Note: the PDK is modified. The flow below ran on ASAP7 with modified .lib files, in which the cells' delays, pin capacitances and power were randomly rescaled. The results are therefore not those of the original ASAP7. The other PDK files (.lef, .gds, wire RC) are unchanged.

**src/rtl/addr_entry_issue.sv**
```systemverilog
// addr_entry_issue
//
// Takes entries from the head of an upstream address FIFO and issues them as
// memory requests through a single output register, limiting the number of
// requests in flight to MAX_OUTSTANDING credits. A flush drops the held
// (not yet accepted) request. The block then sits in DRAIN until every
// accepted request has completed, and only then resumes popping.
//
// Ports
//   clk, rst                 clock, synchronous active-high reset
//   fifo_valid/addr/id/
//   fifo_is_store            head entry of the upstream FIFO
//   fifo_pop                 dequeue the head entry this cycle (combinational)
//   req_valid/ready          memory request handshake
//   req_addr/id/is_store     request payload, driven straight from registers
//   rsp_valid                one request completed, returns one credit
//   flush                    discard the held request and drain
//   outstanding              accepted but not yet completed requests
//   idle                     RUN, nothing outstanding, nothing held
module addr_entry_issue #(
  parameter int ADDR_W          = 32,
  parameter int ID_W            = 4,
  parameter int MAX_OUTSTANDING = 4,
  parameter int CNT_W           = $clog2(MAX_OUTSTANDING + 1)
) (
  input  logic              clk,
  input  logic              rst,
  input  logic              fifo_valid,
  input  logic [ADDR_W-1:0] fifo_addr,
  input  logic [ID_W-1:0]   fifo_id,
  input  logic              fifo_is_store,
  output logic              fifo_pop,
  output logic              req_valid,
  input  logic              req_ready,
  output logic [ADDR_W-1:0] req_addr,
  output logic [ID_W-1:0]   req_id,
  output logic              req_is_store,
  input  logic              rsp_valid,
  input  logic              flush,
  output logic [CNT_W-1:0]  outstanding,
  output logic              idle
);

  typedef enum logic {RUN = 1'b0, DRAIN = 1'b1} state_t;

  state_t             state_q, state_d;
  logic               req_valid_q, req_valid_d;
  logic [ADDR_W-1:0]  addr_q;
  logic [ID_W-1:0]    id_q;
  logic               store_q;
  logic [CNT_W-1:0]   out_q, out_d;

  logic [CNT_W:0]     used;
  logic               pop_allowed;
  logic               accept;
  logic               rsp_eff;

  // Credits in use count the held request too, so a held-but-unaccepted
  // request can never push outstanding past the limit once accepted.
  // Registered out_q is used, so a credit returned this cycle is only
  // reusable next cycle.
  assign used        = {1'b0, out_q} + {{CNT_W{1'b0}}, req_valid_q};
  assign pop_allowed = (state_q == RUN) && !flush &&
                       (used < (CNT_W + 1)'(MAX_OUTSTANDING));
  assign fifo_pop    = !rst && fifo_valid && pop_allowed &&
                       (!req_valid_q || req_ready);

  assign accept  = req_valid_q && req_ready;
  // A response with nothing outstanding is a protocol error; it is dropped
  // so the counter saturates at zero.
  assign rsp_eff = rsp_valid && (out_q != '0);

  always_comb begin
    out_d = out_q + CNT_W'(accept) - CNT_W'(rsp_eff);
  end

  // Held request: a pop always refills it (pop implies the slot is empty or
  // being accepted); otherwise flush or acceptance empties it.
  always_comb begin
    req_valid_d = req_valid_q;
    if (fifo_pop) begin
      req_valid_d = 1'b1;
    end else if (flush || accept) begin
      req_valid_d = 1'b0;
    end
  end

  // Leaving DRAIN looks at the next outstanding value, so the response that
  // retires the last request lets the block run in the following cycle.
  always_comb begin
    state_d = state_q;
    case (state_q)
      RUN: begin
        if (flush) state_d = DRAIN;
      end
      DRAIN: begin
        if (!flush && (out_d == '0)) state_d = RUN;
      end
      default: state_d = RUN;
    endcase
  end

  always_ff @(posedge clk) begin
    if (rst) begin
      state_q     <= RUN;
      req_valid_q <= 1'b0;
      out_q       <= '0;
    end else begin
      state_q     <= state_d;
      req_valid_q <= req_valid_d;
      out_q       <= out_d;
    end
  end

  // Payload needs no reset; it is only meaningful while req_valid is high.
  always_ff @(posedge clk) begin
    if (fifo_pop) begin
      addr_q  <= fifo_addr;
      id_q    <= fifo_id;
      store_q <= fifo_is_store;
    end
  end

  assign req_valid    = req_valid_q;
  assign req_addr     = addr_q;
  assign req_id       = id_q;
  assign req_is_store = store_q;
  assign outstanding  = out_q;
  assign idle         = (state_q == RUN) && (out_q == '0) && !req_valid_q;

  always_ff @(posedge clk) begin
    if (!rst) begin
      assert (!(fifo_pop && !fifo_valid))
        else $error("fifo_pop asserted while fifo_valid is low");
      assert (out_q <= CNT_W'(MAX_OUTSTANDING))
        else $error("outstanding exceeds MAX_OUTSTANDING");
      assert (!(rsp_valid && (out_q == '0)))
        else $warning("rsp_valid with no outstanding request, ignored");
    end
  end

endmodule

```
**config.mk**
```make
export PLATFORM = asap7
export DESIGN_NAME = addr_entry_issue
export DESIGN_NICKNAME = d
export VERILOG_FILES = /design/src/rtl/addr_entry_issue.sv
export SDC_FILE = /design/constraint.sdc
export NUM_CORES = 1
export LEC_CHECK = 0
export BUFFER_PORTS_ARGS = -buffer_cell BUFx2_ASAP7_75t_R
export CORE_AREA = 1.5 1.5 9 9.2
export CORNER = WC
export DETAILED_ROUTE_END_ITERATION = 12
export DIE_AREA = 0 0 10.5 10.7
export PLACE_DENSITY = 0.82
export SYNTH_ARGS = -nofsm -noshare
export SYNTH_HDL_FRONTEND = slang
export SYNTH_SLANG_ARGS = --single-unit
export WC_NLDM_LIB_FILES = /design/modified/asap7sc7p5t_AO_RVT_SS_nldm_211120.lib /design/modified/asap7sc7p5t_INVBUF_RVT_SS_nldm_220122.lib /design/modified/asap7sc7p5t_OA_RVT_SS_nldm_211120.lib /design/modified/asap7sc7p5t_SIMPLE_RVT_SS_nldm_211120.lib /design/modified/asap7sc7p5t_SEQ_RVT_SS_nldm_220123.lib
```
**constraint.sdc**
```tcl
# times in ps, capacitances in fF
create_clock -name clk -period 480 [get_ports clk]
set_input_delay 24 -clock clk [delete_from_list [all_inputs] [get_ports clk]]
set_output_delay 24 -clock clk [all_outputs]
set_load 5 [all_outputs]
```
**asap7_excerpts/config.mk**
```make
# Some lines of asap7/config.mk
# A value set with ?= is a default, which the design's own settings replace.
export DONT_USE_CELLS          = *x1p*_ASAP7* *xp*_ASAP7*
export DONT_USE_CELLS          += SDF* ICG*
export IO_PLACER_H             ?= M4
export IO_PLACER_V             ?= M5
export PLACE_DENSITY ?= 0.60
export MIN_ROUTING_LAYER       ?= M2
export MIN_CLK_ROUTING_LAYER   ?= M4
export MAX_ROUTING_LAYER       ?= M7
```
**asap7_excerpts/tech.lef**
```lef
# Some lines of asap7/lef/asap7_tech_1x_201209.lef
LAYER M2
  TYPE ROUTING ;
  DIRECTION HORIZONTAL ;
  WIDTH 0.018 ;
  PITCH 0.045 0.036 ;
END M2
LAYER M3
  TYPE ROUTING ;
  DIRECTION VERTICAL ;
  PITCH 0.036 ;
  WIDTH 0.018 ;
END M3
LAYER M4
  TYPE ROUTING ;
  DIRECTION HORIZONTAL ;
  PITCH 0.048 ;
  WIDTH 0.024 ;
END M4
LAYER M5
  TYPE ROUTING ;
  DIRECTION VERTICAL ;
  PITCH 0.048 ;
  WIDTH 0.024 ;
END M5
LAYER M6
  TYPE ROUTING ;
  DIRECTION HORIZONTAL ;
  PITCH 0.064 ;
  WIDTH 0.032 ;
END M6
LAYER M7
  TYPE ROUTING ;
  DIRECTION VERTICAL ;
  PITCH 0.064 ;
  WIDTH 0.032 ;
  TYPE ROUTING ;
  DIRECTION VERTICAL ;
END M7
# Some lines of asap7/lef/asap7sc7p5t_28_R_1x_220121a.lef
SITE asap7sc7p5t
  CLASS CORE ;
  SIZE 0.054 BY 0.270 ;
END asap7sc7p5t
```
**asap7_excerpts/setRC.tcl**
```tcl
# Some lines of asap7/setRC.tcl
# kohm/um and fF/um, for estimates until the routed wires are extracted.
set_layer_rc -layer M2 -resistance 4.62311E-02 -capacitance 1.84542E-01
set_layer_rc -layer M3 -resistance 3.63251E-02 -capacitance 1.53955E-01
set_layer_rc -layer M4 -resistance 2.03083E-02 -capacitance 1.89434E-01
set_layer_rc -layer M5 -resistance 1.93005E-02 -capacitance 1.71593E-01
set_layer_rc -layer M6 -resistance 1.18619E-02 -capacitance 1.76146E-01
set_layer_rc -layer M7 -resistance 1.25311E-02 -capacitance 1.47030E-01
set_wire_rc -signal -resistance 3.23151E-02 -capacitance 1.73323E-01
set_wire_rc -clock -resistance 5.13971E-02 -capacitance 1.44549E-01
```
**asap7_excerpts/modified/cells.lib**
```liberty
/* Modified .lib (not the original ASAP7 values) */
/* Excerpt of the modified library that the flow read. It holds, for a selection of cell families,
   the type with the most instances after synthesis (run 1). Some cells of the worst setup path
   after synthesis (run 1) are included. Some of that path's arcs have their delay table, with only
   the index points near the path's slews and loads. Of an arc's conditions, only those that set its
   delay on the path are kept. The other tables are samples, cut to their first index points. Units
   and nominal conditions, the same in each file, are given once. Everything else is left out. */
/* /design/modified/asap7sc7p5t_AO_RVT_SS_nldm_211120.lib (modified) */
library (asap7sc7p5t_AO_RVT_SS_nldm_211120) {
  delay_model : table_lookup;
  capacitive_load_unit (1,ff);
  leakage_power_unit : "1pW";
  time_unit : "1ps";
  voltage_unit : "1V";
  nom_voltage : 0.63;
  lu_table_template (delay_template_7x7_x1) {
    variable_1 : input_net_transition;
    variable_2 : total_output_net_capacitance;
  }
  power_lut_template (power_template_7x7_x1) {
    variable_1 : input_transition_time;
    variable_2 : total_output_net_capacitance;
  }
  cell (AO21x2_ASAP7_75t_R) {
    area : 0.10206;
    leakage_power () {
      value : 1724.35;
    }
    pin (Y) {
      direction : output;
      function : "(A1 * A2) + (B)";
      max_capacitance : 92.16;
      internal_power () {
        related_pin : "B";
        when : "(!A1 * !A2)";
        rise_power (power_template_7x7_x1) {
          index_1 ("5, 10, 20");
          index_2 ("1.44, 2.88, 5.76");
          values ( \
            "0.106162, 0.110873, 0.1147", \
            "0.104732, 0.109387, 0.113481", \
            "0.101169, 0.105335, 0.109716" \
          );
        }
      }
    }
    pin (A1) {
      direction : input;
      capacitance : 0.489205;
    }
    pin (A2) {
      direction : input;
      capacitance : 0.503202;
    }
    pin (B) {
      direction : input;
      capacitance : 0.503774;
    }
  }
  cell (AOI221x1_ASAP7_75t_R) {
    area : 0.20412;
    pin (Y) {
      direction : output;
      function : "(!A1 * !B1 * !C) + (!A1 * !B2 * !C) + (!A2 * !B1 * !C) + (!A2 * !B2 * !C)";
      max_capacitance : 46.08;
      timing () {
        related_pin : "B2";
        timing_sense : negative_unate;
        timing_type : combinational;
        when : "(A1 * !A2 * B1 * !C)";
        cell_rise (delay_template_7x7_x1) {
          index_1 ("10, 20");
          index_2 ("0.72, 1.44");
          values ( \
            "17.1474, 22.7218", \
            "19.1122, 24.7073" \
          );
        }
      }
    }
    pin (A1) {
      direction : input;
      capacitance : 0.779839;
    }
    pin (A2) {
      direction : input;
      capacitance : 0.736942;
    }
    pin (B1) {
      direction : input;
      capacitance : 0.781027;
    }
    pin (B2) {
      direction : input;
      capacitance : 0.743121;
    }
    pin (C) {
      direction : input;
      capacitance : 0.77579;
    }
  }
}
/* /design/modified/asap7sc7p5t_INVBUF_RVT_SS_nldm_220122.lib (modified) */
library (asap7sc7p5t_INVBUF_RVT_SS_nldm_211120) {
  lu_table_template (delay_template_7x7_x1) {
    variable_1 : input_net_transition;
    variable_2 : total_output_net_capacitance;
  }
  cell (BUFx6f_ASAP7_75t_R) {
    area : 0.1458;
    leakage_power () {
      value : 6619.52;
    }
    pin (Y) {
      direction : output;
      function : "A";
      max_capacitance : 184.32;
      timing () {
        related_pin : "A";
        timing_sense : positive_unate;
        timing_type : combinational;
        cell_rise (delay_template_7x7_x1) {
          index_1 ("5, 10, 20");
          index_2 ("2.88, 5.76");
          values ( \
            "16.4268, 19.457", \
            "17.9483, 21.0302", \
            "20.8722, 23.8772" \
          );
        }
      }
    }
    pin (A) {
      direction : input;
      capacitance : 0.996124;
    }
  }
  cell (INVx1_ASAP7_75t_R) {
    area : 0.04374;
    leakage_power () {
      value : 678.872;
    }
    pin (Y) {
      direction : output;
      function : "!A";
      max_capacitance : 46.08;
      timing () {
        related_pin : "A";
        timing_sense : negative_unate;
        timing_type : combinational;
        cell_rise (delay_template_7x7_x1) {
          index_1 ("40, 80");
          index_2 ("1.44, 2.88, 5.76");
          values ( \
            "17.7053, 24.3578, 36.5289", \
            "23.761, 32.9498, 46.5554" \
          );
        }
      }
    }
    pin (A) {
      direction : input;
      capacitance : 0.572978;
    }
  }
}
/* /design/modified/asap7sc7p5t_SIMPLE_RVT_SS_nldm_211120.lib (modified) */
library (asap7sc7p5t_SIMPLE_RVT_SS_nldm_211120) {
  lu_table_template (delay_template_7x7_x1) {
    variable_1 : input_net_transition;
    variable_2 : total_output_net_capacitance;
  }
  power_lut_template (power_template_7x7_x1) {
    variable_1 : input_transition_time;
    variable_2 : total_output_net_capacitance;
  }
  cell (AND2x2_ASAP7_75t_R) {
    area : 0.08748;
    pin (Y) {
      direction : output;
      function : "(A * B)";
      max_capacitance : 92.16;
      timing () {
        related_pin : "B";
        timing_sense : positive_unate;
        timing_type : combinational;
        cell_fall (delay_template_7x7_x1) {
          index_1 ("10, 20, 40");
          index_2 ("1.44, 2.88, 5.76");
          values ( \
            "24.4081, 28.2176, 34.6653", \
            "27.304, 31.1116, 37.574", \
            "33.1369, 36.8748, 43.264" \
          );
        }
      }
    }
    pin (A) {
      direction : input;
      capacitance : 0.510145;
    }
    pin (B) {
      direction : input;
      capacitance : 0.559042;
    }
  }
  cell (AND3x1_ASAP7_75t_R) {
    area : 0.08748;
    leakage_power () {
      value : 2352.17;
    }
    pin (Y) {
      direction : output;
      function : "(A * B * C)";
      max_capacitance : 46.08;
      internal_power () {
        related_pin : "C";
        rise_power (power_template_7x7_x1) {
          index_1 ("5, 10");
          index_2 ("0.72, 1.44, 2.88");
          values ( \
            "0.0848095, 0.0879611, 0.0912016", \
            "0.0827856, 0.0858671, 0.0891044" \
          );
        }
      }
    }
    pin (A) {
      direction : input;
      capacitance : 0.625482;
    }
    pin (B) {
      direction : input;
      capacitance : 0.582692;
    }
    pin (C) {
      direction : input;
      capacitance : 0.581791;
    }
  }
  cell (FAx1_ASAP7_75t_R) {
    area : 0.20412;
    leakage_power () {
      value : 2586.66;
    }
    pin (CON) {
      direction : output;
      function : "(!A * !B) + (!A * !CI) + (!B * !CI)";
      max_capacitance : 46.08;
      timing () {
        related_pin : "CI";
        timing_sense : negative_unate;
        timing_type : combinational;
        when : "(!A * B)";
        cell_rise (delay_template_7x7_x1) {
          index_1 ("5, 10, 20");
          index_2 ("0.72, 1.44, 2.88");
          values ( \
            "22.9203, 30.6437, 45.8314", \
            "24.0342, 31.8379, 47.0596", \
            "26.2506, 34.06, 49.3581" \
          );
        }
      }
    }
    pin (SN) {
      direction : output;
      function : "(A * B * !CI) + (A * !B * CI) + (!A * B * CI) + (!A * !B * !CI)";
      max_capacitance : 46.08;
    }
    pin (A) {
      direction : input;
      capacitance : 1.74868;
    }
    pin (B) {
      direction : input;
      capacitance : 1.91336;
    }
    pin (CI) {
      direction : input;
      capacitance : 1.45194;
    }
  }
  cell (NAND2x2_ASAP7_75t_R) {
    area : 0.1458;
    leakage_power () {
      value : 3141.28;
    }
    pin (Y) {
      direction : output;
      function : "(!A) + (!B)";
      max_capacitance : 92.16;
      timing () {
        related_pin : "A";
        timing_sense : negative_unate;
        timing_type : combinational;
        cell_rise (delay_template_7x7_x1) {
          index_1 ("5, 10, 20");
          index_2 ("1.44, 2.88, 5.76");
          values ( \
            "11.5337, 15.2004, 22.4283", \
            "12.763, 16.4862, 23.7421", \
            "15.521, 19.2064, 26.4396" \
          );
        }
      }
    }
    pin (A) {
      direction : input;
      capacitance : 1.48671;
    }
    pin (B) {
      direction : input;
      capacitance : 1.58609;
    }
  }
  cell (NOR2x1_ASAP7_75t_R) {
    area : 0.08748;
    leakage_power () {
      value : 1257.85;
    }
    pin (Y) {
      direction : output;
      function : "(!A * !B)";
      max_capacitance : 46.08;
      timing () {
        related_pin : "A";
        timing_sense : negative_unate;
        timing_type : combinational;
        cell_rise (delay_template_7x7_x1) {
          index_1 ("5, 10, 20");
          index_2 ("0.72, 1.44");
          values ( \
            "13.2475, 17.6651", \
            "14.798, 19.2483", \
            "17.4821, 21.9657" \
          );
        }
      }
    }
    pin (A) {
      direction : input;
      capacitance : 1.11884;
    }
    pin (B) {
      direction : input;
      capacitance : 1.13723;
    }
  }
  cell (OR3x1_ASAP7_75t_R) {
    area : 0.08748;
    leakage_power () {
      value : 1442.09;
    }
    pin (Y) {
      direction : output;
      function : "(A) + (B) + (C)";
      max_capacitance : 46.08;
      timing () {
        related_pin : "A";
        timing_sense : positive_unate;
        timing_type : combinational;
        cell_rise (delay_template_7x7_x1) {
          index_1 ("5, 10, 20");
          index_2 ("0.72, 1.44");
          values ( \
            "15.9782, 20.026", \
            "17.4267, 21.4944", \
            "20.3154, 24.3616" \
          );
        }
      }
    }
    pin (A) {
      direction : input;
      capacitance : 0.620572;
    }
    pin (B) {
      direction : input;
      capacitance : 0.57732;
    }
    pin (C) {
      direction : input;
      capacitance : 0.577909;
    }
  }
  cell (XNOR2x2_ASAP7_75t_R) {
    area : 0.16038;
    leakage_power () {
      value : 5051.14;
    }
    pin (Y) {
      direction : output;
      function : "(A * B) + (!A * !B)";
      max_capacitance : 92.16;
      timing () {
        related_pin : "B";
        timing_sense : negative_unate;
        timing_type : combinational;
        when : "!A";
        cell_fall (delay_template_7x7_x1) {
          index_1 ("20, 40, 80");
          index_2 ("1.44, 2.88");
          values ( \
            "53.7134, 59.0875", \
            "58.9108, 64.2937", \
            "66.3293, 71.6811" \
          );
        }
      }
    }
    pin (A) {
      direction : input;
      capacitance : 0.839038;
    }
    pin (B) {
      direction : input;
      capacitance : 0.798676;
    }
  }
}
/* /design/modified/asap7sc7p5t_SEQ_RVT_SS_nldm_220123.lib (modified) */
library (asap7sc7p5t_SEQ_RVT_SS_nldm_220123) {
  lu_table_template (delay_template_7x7) {
    variable_1 : input_net_transition;
    variable_2 : total_output_net_capacitance;
  }
  power_lut_template (passive_power_template_7x1) {
    variable_1 : input_transition_time;
  }
  cell (DFFHQNx1_ASAP7_75t_R) {
    area : 0.2916;
    leakage_power () {
      value : 3777.89;
    }
    pin (QN) {
      direction : output;
      function : "IQN";
      max_capacitance : 46.08;
      timing () {
        related_pin : "CLK";
        timing_sense : non_unate;
        timing_type : rising_edge;
        cell_fall (delay_template_7x7) {
          index_1 ("5, 10");
          index_2 ("1.44, 2.88, 5.76");
          values ( \
            "89.6117, 104.782, 126.868", \
            "91.7097, 106.895, 128.987" \
          );
        }
      }
    }
    pin (CLK) {
      direction : input;
      capacitance : 0.46897;
      internal_power () {
        when : "(!D * !QN)";
        fall_power (passive_power_template_7x1) {
          index_1 ("5, 10");
          values ( \
            "0.261755, 0.260535" \
          );
        }
      }
    }
    pin (D) {
      direction : input;
      capacitance : 0.550962;
    }
    ff (IQN,IQNN) {
      clocked_on : "CLK";
      next_state : "!D";
    }
  }
}
```
(results with the modified .lib)
The excerpt's cells in the synthesized netlist (run 1) --
Cells by type:
- INVx1 | count 44, area of all instances 1.925 um^2
- DFFHQNx1 | count 42, area of all instances 12.247 um^2
- AND3x1 | count 40, area of all instances 3.499 um^2
- AO21x2 | count 30, area of all instances 3.062 um^2
- BUFx6f | count 6, area of all instances 0.875 um^2
- NOR2x1 | count 4, area of all instances 0.350 um^2
- XNOR2x2 | count 3, area of all instances 0.481 um^2
- AND2x2 | count 3, area of all instances 0.262 um^2
- OR3x1 | count 2, area of all instances 0.175 um^2
- AOI221x1 | count 1, area of all instances 0.204 um^2
- FAx1 | count 1, area of all instances 0.204 um^2
- NAND2x2 | count 1, area of all instances 0.146 um^2
- types not in the excerpt (9) | count 22, area of all instances 3.091 um^2
- total | count 199, area of all instances 26.521 um^2

Worst setup path after synthesis (run 1), arc by arc --
OpenSTA, ideal clock, no wires.
Start of the path: path kind register to register, launch clock arrival 0.0 ps
Arc by arc:
- DFFHQNx1 | arc CLK to QN, transitions rise to fall, input transition 0.0 ps, output load 2.32 fF, cell delay 96.8 ps, output arrival 96.8 ps
- INVx1 | arc A to Y, transitions fall to rise, input transition 57.1 ps, output load 5.51 fF, cell delay 39.7 ps, output arrival 136.5 ps
- AND2x2 | arc A to Y, transitions rise to rise, input transition 57.7 ps, output load 2.21 fF, cell delay 35.3 ps, output arrival 171.8 ps
- XNOR2x2 | arc B to Y, transitions rise to fall, input transition 20.0 ps, output load 0.56 fF, cell delay 50.4 ps, output arrival 222.2 ps
- AND2x2 | arc B to Y, transitions fall to fall, input transition 14.0 ps, output load 1.45 fF, cell delay 25.6 ps, output arrival 247.8 ps
- FAx1 | arc CI to CON, transitions fall to rise, input transition 13.1 ps, output load 0.80 fF, cell delay 25.6 ps, output arrival 273.4 ps
- XNOR2x2 | arc B to Y, transitions rise to fall, input transition 54.4 ps, output load 1.30 fF, cell delay 61.1 ps, output arrival 334.5 ps
- XNOR2x1 | arc B to Y, transitions fall to fall, input transition 18.7 ps, output load 1.70 fF, cell delay 34.1 ps, output arrival 368.6 ps
- AND3x1 | arc C to Y, transitions fall to fall, input transition 30.1 ps, output load 0.74 fF, cell delay 25.1 ps, output arrival 393.7 ps
- AOI221x1 | arc B2 to Y, transitions fall to rise, input transition 11.6 ps, output load 0.55 fF, cell delay 16.1 ps, output arrival 409.8 ps
At the end point: data arrival time 409.8 ps, data required time 445.3 ps, path slack 35.4 ps

(results with the modified .lib)
==> results of run 1 <==
## cell usage after synthesis (all sizes together)
master	n
AND5	1
DFFHQN	42
OR2	1
AND3	40
AND2	3
FA	1
AOI21	1
OR3	2
AO21	39
XNOR2	4
NOR2	4
NAND2	2
AOI221	1
INV	45
BUF	13
## report_power, final
| part | switching [uW] | internal [uW] | leakage [uW] |
|---|---|---|---|
| clock | 27.1 | 14.0 | 0.0112 |
| combinational | 138 | 87.8 | 0.347 |
| sequential | 12.3 | 91.5 | 0.149 |
| total | 178 | 193 | 0.508 |
## kinds of logic after synthesis
logic type	after synthesis	share of synthesized area [%]
DFF	42	46.2
buffers and inverters	58	16.4
adders and majority gates	1	0.770
AOI/OAI and AO/OA	41	15.7
and+or+nand+nor	53	18.5
xor gates and xnor gates	4	2.47
## routing by layer
metal / vias to the layer above / GRT usage (%) / wire length, um
M1: 883 / - / -
M2: 1077 / 14.3 / 245
M3: 147 / 13.1 / 284
M4: 42 / 3.16 / 61
M5: 0 / 2.84 / 39
M6: 0 / 0 / 0
M7: - / 0 / 0
## worst paths after layout
check / to / start
worst max-delay path: state_q / req_valid
worst min-delay path: req_id[0] / fifo_id[0]
worst max register to register: state_q / req_valid
worst min register to register: req_id[1] / req_id[1]
## worst max-delay path: stages, from the launching register on
cell and delay, ps:
DFFHQNx1 120, INVx1 19, AND2x2 31, XNOR2x2 52
AND2x2 26, FAx1 27, XNOR2x2 60, XNOR2x1 35
AND3x1 25, AOI221x1 17
## final cells by class
class	instances	area, sq um
fillers	309	19.9
repair buffers	136	9.97
clock buffers	6	0.510
well taps	56	1.63
inverters	45	2.01
multi-input cells	99	9.94
clock inverters	2	0.160
flip-flops and latches	42	12.2
## state kept, by name, summed over array words and instances (netlist names)
register	cells
outstanding	3
req_addr	32
req_id	4
req_is_store	1
req_valid	1
state_q	1
## stage by stage
stage,std cells,setup slack [ps],total power (uW)
after global routing,386,40.5,387
final,386,50.5,372
after global placement,331,64.6,325
after floorplan,199,35.4,268
after CTS,381,49.5,372
after detailed placement,331,52.3,327
==> results.json, run 1 <==
{
  "drtIter0Drc": 55,
  "coreArea_sq_um": 56.3,
  "cp-start-kind": "flop",
  "ys_top_cells_by_area": "DFFHQNx1, AND3x1, AO21x2",
  "cts_setup_buffers": 0,
  "layout_min_cycle_time_ps": 430,
  "final_layout_size_suffix_gt1_share_pct": 56.1,
  "finalCritPeriodShare_pct": 89.5,
  "cts_buffers": 5,
  "slew_viol_final": 0,
  "rsz0062_at_grt": "false",
  "grt_max_degree": 40,
  "critPathCaptureType": "flop",
  "initial_utilization_pct": 47.1,
  "cts.sinks": 42,
  "vias": 2149,
  "cts.clk_slew.worst_paths_ps": 52,
  "final_core_util_pct": 64.8,
  "ys_seq_elements": 42,
  "gr-total-overflow": 0,
  "area_growth_pct": 37.5,
  "syn_nets": 243,
  "setup_violations": 0,
  "grt_pass1_wl_um": 979,
  "hold_path_class": "in -> reg",
  "fin_skew_ps": 5.65,
  "drc": 0,
  "synthDominantCellAreaShare_pct": 46.2,
  "syn_area_per_cell_sq_um": 0.133,
  "die_h_um": 10.7,
  "cts_resized": 0,
  "mostFrequentLayoutCell": "BUFx2",
  "tightest_slew_ps": 174,
  "synthCells": 199,
  "core.rowCount": 28,
  "arrival_ps": 472,
  "die-area_sq_um": 112,
  "antenna_cells": 0,
  "r2r_slack_ps": 50,
  "clkLatencyLatePin_ps": 61,
  "fin_nets": 373,
  "cts_buffer_depth": 2,
  "cap_viol_max_count": 0,
  "portBuffers": 85,
  "cellPowerDensity_mw_per_mm2": 10200,
  "vdd_drop_max_mv": 2.10,
  "ys_seq_area_share_pct": 46.2,
  "hold_buffers": 42,
  "cts-root-buf": "BUFx2",
  "htree_levels": 2,
  "viasPerCell": 5.57,
  "syn_area_sq_um": 26.5,
  "drtPass1Iterations": 3,
  "max_slew_margin_pct": 45.8,
  "wl_um": 630,
  "p_leak_uw": 0.508,
  "rr_worst_depth": 9,
  "crit_required_ps": 523,
  "dp_hpwl_um": 414,
  "yosysWarnings": 1,
  "yosysTopAreaCell": "DFFHQNx1",
  "pin_count": 86,
  "gp_congestion": 0.510,
  "finalSetupTns_ps": 0,
  "drt-wirelength-per-cell_um": 1.63,
  "critPathKind": "reg -> reg",
  "final_cell_mix": "BUFx2, INVx1, DFFHQNx1",
  "holdWs_ps": 4.09,
  "die_x_um": 10.5,
  "grt_pass1_vias": 2092,
  "ant_nets": 0,
  "path_max_fanout": 4,
  "design_area_sq_um": 36.5,
  "grtUsageTotal_pct": 6.82,
  "synth.distinct_cells": 21,
  "hold-path-cell-count": 4,
  "status": "complete, no violations",
  "max_freq_mhz": 2330,
  "finalHoldViolations": 0,
  "placed_cell_area_sq_um": 32.4,
  "cts_tree": "done"
}
Note: power is estimated with default switching activity, not from simulation.
==> inputs of run 2 (changes only) <==
--- a/config.mk
+++ b/config.mk
@@ -6,11 +6,13 @@
 export NUM_CORES = 1
 export LEC_CHECK = 0
 export BUFFER_PORTS_ARGS = -buffer_cell BUFx2_ASAP7_75t_R
-export CORE_AREA = 1.5 1.5 9 9.2
+export CORE_AREA = 1.5 1.5 8.9 9.1
 export CORNER = WC
+export CTS_BUF_LIST = BUFx4_ASAP7_75t_R
 export DETAILED_ROUTE_END_ITERATION = 12
-export DIE_AREA = 0 0 10.5 10.7
-export PLACE_DENSITY = 0.82
+export DIE_AREA = 0 0 10.4 10.6
+export HOLD_SLACK_MARGIN = 6.0
+export PLACE_DENSITY = 0.84
 export SYNTH_ARGS = -nofsm -noshare
 export SYNTH_HDL_FRONTEND = slang
 export SYNTH_SLANG_ARGS = --single-unit
(results with the modified .lib)
==> run 2 against run 1 <==
Net effect: total power up 0.13%; first-iteration DRC count down 51%; hold slack better by 5.7 ps; register-to-register slack better by 7 ps; sequential power about the same; die area down 1.9%; via count down 2.4%; clock skew down 2.0 ps; sequential share of layout area up 0.35 points; critical endpoint unchanged; largest cell class unchanged; highest routed layer unchanged.
==> results.json, run 2 (synthesis gave the netlist of run 1 again) <==
{
  "rsz0062_at_grt": "false",
  "cts.clk_slew.worst_paths_ps": 30,
  "vias": 2098,
  "viasPerCell": 5.54,
  "wl_m4_um": 61,
  "cp_top_family": "XOR/XNOR gates",
  "gr-total-overflow": 0,
  "portBuffers": 85,
  "grt_pass1_vias": 2131,
  "max_freq_mhz": 2370,
  "vdd_drop_max_mv": 2.13,
  "gp_congestion": 0.517,
  "dr_wl_m3_um": 261,
  "setup_violations": 0,
  "path_max_fanout": 4,
  "drtIter0Drc": 27,
  "r2r_slack_ps": 57,
  "pwr-share-comb_pct": 60.4,
  "max_slew_margin_pct": 46.9,
  "wl_um": 597,
  "slew_viol_final": 0,
  "crit_required_ps": 522,
  "status": "complete, no violations",
  "ant_nets": 0,
  "area_growth_pct": 36.1,
  "coreArea_sq_um": 53.5,
  "drt-wirelength-per-cell_um": 1.58,
  "dp_hpwl_um": 415,
  "wl_m2_um": 241,
  "core.rowCount": 27,
  "switching_share_pct": 47.2,
  "critPathSlowestCell": "DFFHQNx1",
  "die-area_sq_um": 110,
  "cts.sinks": 42,
  "clkLatencyLatePin_ps": 63,
  "fin_skew_ps": 3.61,
  "pwr-share-clk_pct": 11.6,
  "cts_buffer_depth": 2,
  "layout_min_cycle_time_ps": 423,
  "intPower_uw": 196,
  "cts_resized": 0,
  "grt_pass1_wl_um": 966,
  "finalSetupTns_ps": 0,
  "cp-start-kind": "flop",
  "finalHoldViolations": 0,
  "final_cell_mix": "BUFx2, INVx1, DFFHQNx1",
  "netSwitchingPower_uw": 176,
  "antenna_cells": 0,
  "fin_nets": 368,
  "grtUsageTotal_pct": 6.62,
  "arrival_ps": 465,
  "die_x_um": 10.4,
  "final_layout_size_suffix_gt1_share_pct": 55.4,
  "cap_viol_max_count": 0,
  "initial_utilization_pct": 49.5,
  "tightest_slew_ps": 170,
  "finalCritPeriodShare_pct": 88.1,
  "drc": 0,
  "htree_levels": 2,
  "holdWs_ps": 9.74,
  "cts_buffers": 5,
  "largest_reg_flops": 32,
  "critPathCaptureType": "flop",
  "path_buf_inv": 1,
  "pre_cts_ws_ps": 59.7,
  "drtPass1Iterations": 4,
  "cts_tree": "done",
  "path_cells": "INVx1 > AND2x2 > XNOR2x2 > AND2x2 > FAx1 > XNOR2x2 > XNOR2x1 > AND3x1 > AOI221x1",
  "critPathKind": "reg -> reg",
  "final.setup.worst_slack_ps": 57.3,
  "mostFrequentLayoutCell": "BUFx2",
  "cellPowerDensity_mw_per_mm2": 10300,
  "cts-root-buf": "BUFx4",
  "fin_total_pwr_uw": 372,
  "seq_power_share_pct": 27.9,
  "grt_max_degree": 40,
  "hold_path_class": "in -> reg",
  "pin_count": 86,
  "p_leak_uw": 0.503,
  "critical_path.max_stage_delay_ps": 113,
  "die_h_um": 10.6
}
run 2: layout make-up:
| cell class | instances | area (sq um) |
|---|---|---|
| inverter | 45 | 2.01 |
| sequential | 42 | 12.2 |
| multi-input combinational | 99 | 9.94 |
| timing repair buffer | 131 | 9.61 |
| clock inverter | 3 | 0.204 |
| clock buffer | 5 | 0.510 |
| fill | 279 | 17.4 |
| tap | 54 | 1.57 |
run 2: repair_timing:
action / CTS / global route
setup buffers: 0 / 0
hold buffers: 42 / 0
hold endpoints to repair: 42 / 0
run 2: per-layer routing:
metal | part of all wire [%] | global-route usage (%)
M3 | 44 | 12.4
M4 | 10 | 3.35
M2 | 40 | 14.2
M5 | 5.5 | 2.47
M6 | 0 | 0
M7 | 0 | 0
run 2: worst register-to-register path: stages (launching register included):
cell	delay, ps
DFFHQNx1	113
INVx1	19
AND2x2	30
XNOR2x2	51
AND2x2	26
FAx1	27
XNOR2x2	60
XNOR2x1	34
AND3x1	25
AOI221x1	18
run 2: worst paths after layout:
kind	start	end	cells after the start
setup / recovery	req_valid	state_q	9
hold / removal	fifo_addr[29]	req_addr[29]	4
setup reg to reg	req_valid	state_q	9
hold reg to reg	req_id[1]	req_id[1]	2
run 2: power by group through the flow:
stage,combinational (uW),sequential [uW],clock (uW)
floorplan,162,107,0
global placement,219,106,0
detailed placement,221,106,0
CTS,227,104,44.2
global route,234,106,46.3
finish,225,104,43.3
run 2: through the flow:
| stage | std cells | area [sq um] | utilization [%] |
|---|---|---|---|
| floorplan | 199 | 26.5 | - |
| global placement | 329 | 32.3 | 60.4 |
| detailed placement | 329 | 32.3 | 60.4 |
| CTS | 379 | 36.1 | 67.4 |
| global route | 379 | 36.1 | 67.4 |
| finish | 379 | 36.1 | 67.4 |
==> inputs of run 3 (changes only) <==
--- a/config.mk
+++ b/config.mk
@@ -6,13 +6,14 @@
 export NUM_CORES = 1
 export LEC_CHECK = 0
 export BUFFER_PORTS_ARGS = -buffer_cell BUFx2_ASAP7_75t_R
-export CORE_AREA = 1.5 1.5 8.9 9.1
+export CORE_AREA = 1.5 1.5 9.2 9.4
 export CORNER = WC
 export CTS_BUF_LIST = BUFx4_ASAP7_75t_R
 export DETAILED_ROUTE_END_ITERATION = 12
-export DIE_AREA = 0 0 10.4 10.6
+export DIE_AREA = 0 0 10.7 10.9
 export HOLD_SLACK_MARGIN = 6.0
-export PLACE_DENSITY = 0.84
+export PLACE_DENSITY = 0.82
+export SLEW_MARGIN = 5
 export SYNTH_ARGS = -nofsm -noshare
 export SYNTH_HDL_FRONTEND = slang
 export SYNTH_SLANG_ARGS = --single-unit
==> constraint.sdc (replaced) <==
# times in ps, capacitances in fF
create_clock -name clk -period 380 [get_ports clk]
set_input_delay 19 -clock clk [delete_from_list [all_inputs] [get_ports clk]]
set_output_delay 19 -clock clk [all_outputs]
set_load 5 [all_outputs]
(results with the modified .lib)
==> run 3 against run 2 <==
Net effect: critical path depth unchanged; utilization is 0.60 points lower; worst setup slack got worse by 77 ps; clock power grew 28%; the flow now finishes with violations (negative setup slack); global-route usage is 0.23 points higher; routed wire length increased by 10%; register-to-register slack got worse by 77 ps; sequential power up 26%; via count increased by 8.8%.
==> results.json, run 3 (synthesis gave the netlist of run 1 again) <==
{
  "grt_pass1_wl_mm": 1.04,
  "drc": 0,
  "area_growth_pct": 46.1,
  "finalHoldViolations": 0,
  "cts.sinks": 42,
  "initial_utilization_pct": 45.7,
  "fin_nets": 400,
  "portBuffers": 85,
  "final_cell_mix": "BUFx2, INVx1, DFFHQNx1",
  "cts_buffers": 5,
  "fin_cells": 413,
  "cellPowerDensity_mw_per_mm2": 12500,
  "critPathKind": "reg -> reg",
  "hold_path_end": "req_addr[11]",
  "final_layout_size_suffix_gt1_share_pct": 59.4,
  "dp_hpwl_um": 448,
  "mostFrequentLayoutCell": "BUFx2",
  "antenna_cells": 0,
  "violations": "negative setup slack",
  "p_leak_uw": 0.556,
  "grt_max_degree": 38,
  "cts_tree": "done",
  "ant_nets": 0,
  "core.rowCount": 28,
  "max_freq_mhz": 2500,
  "reg2reg_to": "state_q",
  "critical_path.max_stage_delay_ps": 103,
  "timing.rr.start": "req_valid",
  "gr-total-overflow": 0,
  "coreArea_sq_um": 58.0,
  "cts_buffer_depth": 2,
  "fin_total_pwr_uw": 486,
  "slew_viol_final": 0,
  "status": "finished, violations left",
  "cap_viol_max_count": 0,
  "holdWs_ps": 7.52,
  "hold-path-cell-count": 4,
  "final.setup.worst_slack_ps": -19.7,
  "cts-root-buf": "BUFx4",
  "worst_path_most_repeated_cell": "XNOR2x2",
  "critPathSlowestCell": "DFFHQNx1",
  "wl_um": 659,
  "grtUsageTotal_pct": 6.86,
  "drt-wirelength-per-cell_um": 1.60,
  "viasPerCell": 5.53,
  "arrival_ps": 439,
  "path_cells": "INVx2 > AND2x4 > XNOR2x2 > AND2x2 > FAx1 > XNOR2x2 > XNOR2x1 > AND3x1 > AOI221x1",
  "vdd_drop_max_mv": 2.96,
  "drtIter0Drc": 63,
  "crit_required_ps": 419,
  "grt_pass1_vias": 2293,
  "hold_path_class": "in -> reg",
  "die_h_um": 10.9,
  "r2r_slack_ps": -20,
  "finalCritPeriodShare_pct": 105,
  "clkLatencyLatePin_ps": 63,
  "setup_violations": 2,
  "pin_count": 86,
  "placed_cells": 339,
  "tightest_slew_ps": 128,
  "largest_reg_flops": 32,
  "drtPass1Iterations": 2,
  "die_x_um": 10.7,
  "rr_worst_depth": 9,
  "htree_levels": 2,
  "fin_skew_ps": 4.21,
  "vias": 2282,
  "max_slew_margin_pct": 60.0,
  "critPathCaptureType": "flop",
  "cts.clk_slew.worst_paths_ps": 31,
  "path_max_fanout": 2,
  "cp-start-kind": "flop",
  "rsz0062_at_grt": "true",
  "layout_min_cycle_time_ps": 400,
  "min_from": "fifo_addr[11]",
  "gp_congestion": 0.508,
  "fillers": 317,
  "die-area_sq_um": 117
}
## run 3: changes by cell type in the layout (fill, tap and decap cells not counted), sizes merged
cell  change
BUF      +32
## run 3: worst max-delay path by stage
stage	slack [ps]	to	start	cells past startpoint
floorplan	-52	state_q	req_valid	9
global placement	-16	state_q	req_valid	9
detailed placement	-19	state_q	req_valid	9
CTS	-19	state_q	req_valid	9
global route	-35	state_q	req_valid	9
finish	-20	state_q	req_valid	9
## run 3: routing by layer
metal  up-vias  track usage [%]  wire length [um]
M2        1129             14.4               243
M7           -                0                 0
M4          41             2.92                76
M1         937                -                 -
M5           0             3.15                45
M6           0                0                 0
M3         175             13.1               293
## run 3: what timing repair did
action                     in CTS  in global routing
setup endpoints to repair       2                  2
pin swaps                       1                  0
resized for setup               0                  0
hold buffers                   59                  7
setup buffers                   0                  0
hold endpoints to repair       42                  7
gates cloned                    0                  0
## run 3: area by class of cell
class                           instances  area [sq um]  share of cell area [%]
Sequential cell                        42          12.2                    31.6
Clock buffer                            5         0.510                    1.32
Timing Repair Buffer                  163          12.1                    31.3
Clock inverter                          3         0.219                   0.565
Multi-Input combinational cell         99          9.99                    25.8
Inverter                               45          2.03                    5.23
Tap cell                               56          1.63                    4.22
## run 3: power by group
part           internal, uW  switching [uW]  leakage [uW]
combinational           120             178         0.394
sequential              116            14.9         0.149
clock                  21.0            34.6        0.0127
## run 3: worst max-delay path, delay by kind of cell (launching register included)
family / cells / cell delay [ps]
compound gates: 1 / 18
xor+xnor: 3 / 140
fa+ha+maj: 1 / 28
buf+inv: 1 / 15
flops: 1 / 103
simple gates: 3 / 72
## run 3: per-stage QoR
step	area, sq um	utilization, %	TNS (ps)	setup slack [ps]
3_5_place_dp	33.2	57.3	-36.2	-19.3
6_report	38.7	66.8	-34.6	-19.7
5_1_grt	38.7	66.8	-63.2	-35.0
3_3_place_gp	33.2	57.3	-29.5	-15.5
4_1_cts	38.2	65.9	-34.1	-19.1
2_1_floorplan	26.6	-	-80.1	-52.0
